## src/rtl/mux_scan_seq.sv

```systemverilog
// mux_scan_seq
//   Upstream sequencer for an 8:1 bit mux. On a start request it latches a
//   channel mask and a dwell value. It then steps the mux select through the
//   enabled channels in ascending order. Each channel is held for dwell+1
//   cycles, and the mux output is sampled on the last of those cycles. The
//   samples are collected into an 8-bit frame, and the frame is offered
//   downstream with a valid/ready handshake.
//
// Ports
//   clk          in   1        clock, rising edge
//   rst          in   1        synchronous reset, active-high
//   start        in   1        scan request, honoured only when idle
//   chan_mask    in   8        channels to scan, latched on start
//   dwell        in   DWELL_W  extra settle cycles per channel, latched on start
//   sel          out  3        mux select
//   mux_out      in   1        mux output
//   frame        out  8        collected samples (0 for masked channels)
//   frame_valid  out  1        frame complete, held until accepted
//   frame_ready  in   1        downstream accepts the frame
//   busy         out  1        scan in progress or frame awaiting acceptance
module mux_scan_seq #(
  parameter int DWELL_W = 4
) (
  input  logic               clk,
  input  logic               rst,
  input  logic               start,
  input  logic [7:0]         chan_mask,
  input  logic [DWELL_W-1:0] dwell,
  output logic [2:0]         sel,
  input  logic               mux_out,
  output logic [7:0]         frame,
  output logic               frame_valid,
  input  logic               frame_ready,
  output logic               busy
);

  typedef enum logic [1:0] {
    ST_IDLE = 2'd0,
    ST_SCAN = 2'd1,
    ST_DONE = 2'd2
  } state_t;

  state_t             state_r, state_s;
  logic [2:0]         sel_r, sel_s;
  logic [7:0]         frame_r, frame_s;
  logic               frame_valid_r, frame_valid_s;
  logic               busy_r, busy_s;
  logic [DWELL_W-1:0] count_r, count_s;
  logic [DWELL_W-1:0] dwell_r, dwell_s;
  logic [7:0]         mask_r, mask_s;
  logic [3:0]         next_s;

  // Lowest set bit of a non-zero mask.
  function automatic logic [2:0] lowest_chan(input logic [7:0] m);
    logic [2:0] r;
    r = 3'd0;
    for (int i = 7; i >= 0; i--) begin
      r = m[i] ? 3'(i) : r;
    end
    return r;
  endfunction

  // {found, index} of the lowest set mask bit strictly above cur.
  // Searching only upward means a scan never wraps back to a lower channel.
  function automatic logic [3:0] next_chan(input logic [7:0] m, input logic [2:0] cur);
    logic [3:0] r;
    r = 4'd0;
    for (int i = 7; i >= 0; i--) begin
      r = (m[i] && (i > int'(cur))) ? {1'b1, 3'(i)} : r;
    end
    return r;
  endfunction

  // Next-state and next-output logic.
  always_comb begin
    state_s  = state_r;
    sel_s    = sel_r;
    frame_s  = frame_r;
    count_s  = count_r;
    dwell_s  = dwell_r;
    mask_s   = mask_r;
    next_s   = next_chan(mask_r, sel_r);

    case (state_r)
      ST_IDLE: begin
        sel_s = 3'd0;
        if (start) begin
          mask_s  = chan_mask;
          dwell_s = dwell;
          frame_s = 8'd0;
          if (chan_mask != 8'd0) begin
            sel_s   = lowest_chan(chan_mask);
            count_s = dwell;
            state_s = ST_SCAN;
          end else begin
            state_s = ST_DONE;
          end
        end else begin
          state_s = ST_IDLE;
        end
      end
      ST_SCAN: begin
        if (count_r != {DWELL_W{1'b0}}) begin
          count_s = count_r - {{(DWELL_W-1){1'b0}}, 1'b1};
        end else begin
          frame_s[sel_r] = mux_out;
          if (next_s[3]) begin
            sel_s   = next_s[2:0];
            count_s = dwell_r;
          end else begin
            state_s = ST_DONE;
          end
        end
      end
      ST_DONE: begin
        // Start is deliberately not looked at here, so a start that arrives
        // together with ready is dropped rather than queued.
        if (frame_ready) begin
          state_s = ST_IDLE;
          sel_s   = 3'd0;
        end else begin
          state_s = ST_DONE;
        end
      end
      default: begin
        state_s = ST_IDLE;
        sel_s   = 3'd0;
      end
    endcase

    // Flags are derived from the next state so that they stay registered.
    frame_valid_s = (state_s == ST_DONE);
    busy_s        = (state_s != ST_IDLE);
  end

  // State and output registers with synchronous reset.
  always_ff @(posedge clk) begin
    if (rst) begin
      state_r       <= ST_IDLE;
      sel_r         <= 3'd0;
      frame_r       <= 8'd0;
      frame_valid_r <= 1'b0;
      busy_r        <= 1'b0;
      count_r       <= {DWELL_W{1'b0}};
      dwell_r       <= {DWELL_W{1'b0}};
      mask_r        <= 8'd0;
    end else begin
      state_r       <= state_s;
      sel_r         <= sel_s;
      frame_r       <= frame_s;
      frame_valid_r <= frame_valid_s;
      busy_r        <= busy_s;
      count_r       <= count_s;
      dwell_r       <= dwell_s;
      mask_r        <= mask_s;
    end
  end

  assign sel         = sel_r;
  assign frame       = frame_r;
  assign frame_valid = frame_valid_r;
  assign busy        = busy_r;

endmodule

```

## config.mk

```make
export PLATFORM = ihp-sg13g2
export DESIGN_NAME = mux_scan_seq
export DESIGN_NICKNAME = d
export VERILOG_FILES = /design/src/rtl/mux_scan_seq.sv
export SDC_FILE = /design/constraint.sdc
export NUM_CORES = 1
export LEC_CHECK = 0
export BUFFER_PORTS_ARGS = -buffer_cell sg13g2_buf_4
export CORE_ASPECT_RATIO = 0.7
export CORE_MARGIN = 22
export CORE_UTILIZATION = 54
export CTS_CLUSTER_SIZE = 5
export DETAILED_ROUTE_END_ITERATION = 16
export PLACE_DENSITY = 0.8
export SYNTH_ARGS = -nofsm -noshare
export SYNTH_HDL_FRONTEND = slang
export SYNTH_SLANG_ARGS = --single-unit
```

## constraint.sdc

```tcl
create_clock -name clk -period 1.6 [get_ports clk]
set_clock_uncertainty 0.1 [all_clocks]
set_input_delay 0.08 -clock clk [delete_from_list [all_inputs] [get_ports clk]]
set_output_delay 0.08 -clock clk [all_outputs]
set_load 0.02 [all_outputs]
```

==> flow_summary.json, run 1 <==
{
  "status": "completed",
  "worstHoldPathType": "input pin to flip-flop",
  "antennaDiodeCount": 0,
  "drc_errors": 0,
  "crit_path_max_fanout": 7,
  "wl_metal4_um": 131,
  "synth.area.top_cells": "dfrbpq_1, a21oi_1, nand2_1",
  "portBuffers": 29,
  "die_h_um": 109.2,
  "fmax_ghz": 0.6780,
  "grt_pass1_wl_um": 11460,
  "ys_seq_elements": 29,
  "rsz0062_at_grt": "no",
  "fanout_violations": 0,
  "num_rows": 17,
  "hpwl_um": 5533,
  "gr-usage-all-layers_pct": 6.647,
  "setup.worst_path.class": "flip-flop to flip-flop",
  "drtIter0Drc": 143,
  "final_layout_size_suffix_gt1_share_pct": 13.27,
  "clock_path_buffers": 2,
  "htreeDepth": 3,
  "grt_pass1_vias": 1903,
  "core_area_sq_mm": 0.005953,
  "netlist.area_leader.share_pct": 43.31,
  "startpoint_type": "flip-flop",
  "root_buffer": "buf_4",
  "numCtsBuffers": 9,
  "place_congestion": 0.4913,
  "yosys_warnings": 1,
  "routed_wirelength_um": 7077,
  "yosysMostFrequentCell": "a21oi_1",
  "whs_ns": 0.07555,
  "ir_drop_mv": 4.143,
  "ys_seq_area_share_pct": 43.31,
  "hold_viol_final": 0,
  "wl_metal2_um": 3735,
  "final_area_sq_mm": 0.004304,
  "cpPeakStageDelay_ns": 0.25,
  "num_io_pins": 30,
  "min_period_ns": 1.475,
  "clk_pin_slew_ns": 0.04,
  "ctsResizeCount": 0,
  "syn_inst": 234,
  "placed_cell_area_sq_mm": 0.003945,
  "wl_per_cell_um": 21.84,
  "worstPathArrival_ns": 1.43,
  "finalCritPeriodShare_pct": 92.19,
  "drt_pass1_iterations": 4,
  "worstMarginPinSlew_ns": 0.2681,
  "start_util_pct": 55.11,
  "postLayoutCoreUtil_pct": 72.30,
  "setup_viol": 0,
  "grt-ovfl-total": 0,
  "synthTopCellsByCount": "a21oi_1, nand2_1, dfrbpq_1",
  "worstPathCellList": "buf_1, nand2b_1, a21oi_1, nor3_1, a221oi_1, nor2_1, nor3_1",
  "setup-tns-final_ns": 0,
  "vias": 1872,
  "multiInputGateArea_sq_mm": 0.001700,
  "yosysTopAreaCell": "dfrbpq_1",
  "critPathCaptureType": "flip-flop",
  "cp_common_cell": "nor3_1",
  "cap_viol_max_count": 0,
  "syn_area_per_cell_sq_um": 14.02,
  "metal3_wirelength_um": 3210,
  "power.density_mw_per_mm2": 552.1,
  "drt-vias-per-instance": 5.778,
  "ys.flop_type": "dfrbpq_1",
  "p_leak_nw": 125.2,
  "cts.sinks": 29,
  "cts_tree": "done",
  "critPathRequiredTime_ns": 1.55,
  "die_area_sq_mm": 0.01498,
  "drtAntennaViolNets": 0,
  "die_w_um": 137.2,
  "slowest_stage": "a221oi_1",
  "antenna_found_initial": 0,
  "fillers": 305,
  "synth.distinct_cells": 28,
  "synth_area_sq_mm": 0.003280,
  "grt_max_degree": 9,
  "clk_latency_ns": 0.22,
  "timing.slew.headroom_pct": 89.31,
  "ff_latch_area_sq_mm": 0.001421,
  "taps": 0,
  "fin_nets": 340,
  "slew_viol_final": 0,
  "synthToLayoutAreaGrowth_pct": 31.19
}
-- where the power goes --
group / internal, mW / total, mW / switching (mW)
logic: 0.318 / 0.794 / 0.476
registers: 1.12 / 1.20 / 0.0749
clock network: 0.211 / 0.387 / 0.176
total: 1.65 / 2.38 / 0.727
-- layout by cell type, fill, tap and decap left out, types with 3 or more instances in the layout --
| cell | n |
|---|---|
| a21o_1 | 3 |
| a21oi_1 | 41 |
| a221oi_1 | 6 |
| and2_1 | 4 |
| and3_1 | 3 |
| buf_1 | 19 |
| buf_4 | 38 |
| dfrbpq_1 | 29 |
| dlygate4sd3_1 | 13 |
| inv_1 | 11 |
| mux2_1 | 4 |
| nand2_1 | 33 |
| nand2b_1 | 3 |
| nand3_1 | 7 |
| nand4_1 | 3 |
| nor2_1 | 22 |
| nor2b_1 | 5 |
| nor3_1 | 16 |
| o21ai_1 | 19 |
| or2_1 | 6 |
| tiehi | 29 |
-- layer usage --
| metal | vias to the layer above | share of wire (%) | global-route usage (%) |
|---|---|---|---|
| Metal3 | 45 | 45 | 10.74 |
| Metal5 | - | 0 | 0 |
| Metal4 | 0 | 1.9 | 0 |
| Metal1 | 991 | - | - |
| Metal2 | 836 | 53 | 16.60 |
-- final timing paths --
| check | from | end | slack [ns] | depth (start not counted) |
|---|---|---|---|---|
| hold / removal | chan_mask[0] | sel[0] | 0.08 | 4 |
| hold reg to reg | dwell_r[0] | dwell_r[0] | 0.20 | 2 |
| setup reg to reg | sel[1] | sel[2] | 0.13 | 7 |
| setup / recovery | sel[1] | sel[2] | 0.13 | 7 |
-- stage by stage --
stage	setup slack (ns)	total power, mW	std cells
after CTS	0.1252	2.373	324
after detailed placement	0.1906	1.964	299
after global placement	0.2562	1.944	299
after floorplan	0.3696	1.729	262
after global routing	0.01603	2.500	324
final	0.1250	2.376	324
-- cell families after synthesis --
kind of cell	after synthesis	synth area share, %
muxes	4	2.212
buffers and inverters	20	4.646
and+or+nand+nor	108	28.10
xor gates and xnor gates	1	0.4425
other	1	0.2212
AOI/OAI and AO/OA	71	21.07
DFF	29	43.31
-- registers in the layout, indices dropped and copies added, names as in the netlist --
signal   flops
state_r      2
sel          3
frame        8
count_r      4
dwell_r      4
busy         1
mask_r       7
-- repair_timing --
item	CTS	global route
setup buffers	0	0
endpoints found under the hold margin	18	0
hold buffers	13	0
-- final cells by class --
cell class | count | share of cell area (%)
multi-input combinational | 184 | 39.50
clock inverter | 3 | 0.3794
timing repair buffer | 61 | 17.92
clock buffer | 9 | 3.035
sequential | 29 | 33.01
inverter | 9 | 1.265
tie | 29 | 4.890
-- worst max-delay path, delay by kind of cell (launching register included) --
kind	cells	cell delay, ns
and+or+nand+nor	4	0.46
DFF	1	0.22
buffers and inverters	1	0.15
AOI/OAI and AO/OA	2	0.39
Power figures use the tool's default switching activity.
==> inputs of run 2 (changes only) <==
MAX_ROUTING_LAYER = Metal4   (was unset)
PLACE_DENSITY = 0.77   (was 0.8)
==> run 2 against run 1 <==
Fmax up 4.7%. Sequential share of layout area up 0.056 points. Non-clock buffer count decreased by 1. Count of clock-buffer cells in the layout unchanged. Critical path depth up 1. Largest power group unchanged. Highest routed layer unchanged.
==> flow_summary.json, run 2 (synthesis results as in run 1) <==
{
  "slowest_stage": "dlygate4sd3_1",
  "hold-path-cell-count": 4,
  "critPathCaptureType": "flip-flop",
  "drtAntennaViolNets": 0,
  "postLayoutCoreUtil_pct": 72.17,
  "rr_startpoint": "mask_r[5]",
  "fin_nets": 339,
  "routed_wirelength_um": 6926,
  "die_w_um": 137.2,
  "antenna_found_initial": 0,
  "hpwl_um": 5458,
  "drc_errors": 0,
  "worstPathCellList": "dlygate4sd3_1, buf_4, or2_1, nor3_1, a21oi_1, a21oi_1, a221oi_1, nor3_1",
  "root_buffer": "buf_4",
  "grt_max_degree": 9,
  "crit_path_max_fanout": 5,
  "grt_pass1_vias": 1926,
  "drtIter0Drc": 115,
  "rsz0062_at_grt": "no",
  "fmax_ghz": 0.7099,
  "clk_latency_ns": 0.22,
  "min_period_ns": 1.409,
  "holdPathEnd": "sel[0]",
  "cts_setup_buffers": 0,
  "hold_start": "chan_mask[0]",
  "largest_reg_flops": 8,
  "clock_path_buffers": 2,
  "placed_cell_area_sq_mm": 0.003937,
  "worstPathArrival_ns": 1.40,
  "cap_viol_max_count": 0,
  "detailedPlace.worstSlack_ns": 0.2366,
  "whs_ns": 0.07424,
  "drt_pass1_iterations": 4,
  "ir_drop_mv": 8.172,
  "p_leak_nw": 130.6,
  "finalWorstSetupSlack_ns": 0.1913,
  "cts.sinks": 29,
  "start_util_pct": 55.11,
  "rr_worst_depth": 6,
  "die_h_um": 109.2,
  "critPathRequiredTime_ns": 1.59,
  "r2r-end": "count_r[0]",
  "antennaDiodeCount": 0,
  "grt-ovfl-total": 0,
  "place_congestion": 0.6056,
  "fanout_violations": 0,
  "status": "completed",
  "timing.slew.headroom_pct": 87.50,
  "core_area_sq_mm": 0.005953,
  "synthToLayoutAreaGrowth_pct": 30.97,
  "taps": 0,
  "reg2reg_slack_ns": 0.20,
  "setup_viol": 0,
  "wl_per_cell_um": 21.44,
  "total_power_mw": 2.374,
  "slew_viol_final": 0,
  "final_cell_mix": "a21oi_1, buf_4, nand2_1, dfrbpq_1, tiehi",
  "die_area_sq_mm": 0.01498,
  "worstHoldPathType": "input pin to flip-flop",
  "numCtsBuffers": 9,
  "worstMarginPinSlew_ns": 0.3133,
  "clk_pin_slew_ns": 0.04,
  "grt_pass1_wl_um": 11390,
  "num_rows": 17,
  "setup-tns-final_ns": 0,
  "dp_cells": 298,
  "finalCritPeriodShare_pct": 88.04,
  "final_layout_size_suffix_gt1_share_pct": 13.31,
  "vias": 1906,
  "power.density_mw_per_mm2": 552.6,
  "cpPeakStageDelay_ns": 0.36,
  "htreeDepth": 3,
  "drt-vias-per-instance": 5.901,
  "startpoint_type": "input pin",
  "cts_tree": "done",
  "num_io_pins": 30,
  "final_cells": 323,
  "setup.worst_path.class": "input pin to flip-flop",
  "layout_commonest_cell": "a21oi_1",
  "ctsResizeCount": 0,
  "portBuffers": 29,
  "hold_viol_final": 0,
  "final_area_sq_mm": 0.004297,
  "gr-usage-all-layers_pct": 9.339
}
-- run 2: cell types whose count changed in the layout (fill, tap and decap cells not counted) --
cell and change:
buf_1 -1
-- run 2: final cells by class --
| class | count | area (sq um) |
|---|---|---|
| fillers | 278 | 1657 |
| clock inverters | 3 | 16.33 |
| multi-input cells | 184 | 1700 |
| repair buffers | 60 | 763.9 |
| flip-flops and latches | 29 | 1421 |
| clock buffers | 9 | 130.6 |
| tie cells | 29 | 210.5 |
| inverters | 9 | 54.43 |
-- run 2: worst max path at each step --
stage	end	slack (ns)	startpoint	cells past startpoint
2_1_floorplan	count_r[0]	0.37	sel[2]	7
3_3_place_gp	sel[2]	0.29	sel[2]	7
3_5_place_dp	count_r[3]	0.24	mask_r[5]	6
4_1_cts	count_r[3]	0.22	mask_r[5]	6
5_1_grt	count_r[0]	0.05	mask_r[5]	6
6_report	count_r[0]	0.19	chan_mask[7]	8
-- run 2: worst max-delay path: cells and delay by family --
| kind | cells | cell delay (ns) |
|---|---|---|
| simple gates | 3 | 0.40 |
| buf+inv | 2 | 0.44 |
| compound gates | 3 | 0.48 |
-- run 2: power breakdown --
part,switching [mW],internal (mW)
registers,0.0737,1.12
logic,0.478,0.319
clock network,0.173,0.211
total,0.724,1.65
-- run 2: metal layers --
metal	wire length, um	global-route usage [%]	up-vias
Metal3	3137	10.51	54
Metal1	-	-	992
Metal5	0	-	-
Metal4	223	0	0
Metal2	3565	17.10	860
-- run 2: repair_timing --
item                                    4_1_cts  5_1_grt
endpoints found under the setup margin        0        0
hold buffers                                 13        0
hold endpoints to repair                     19        0
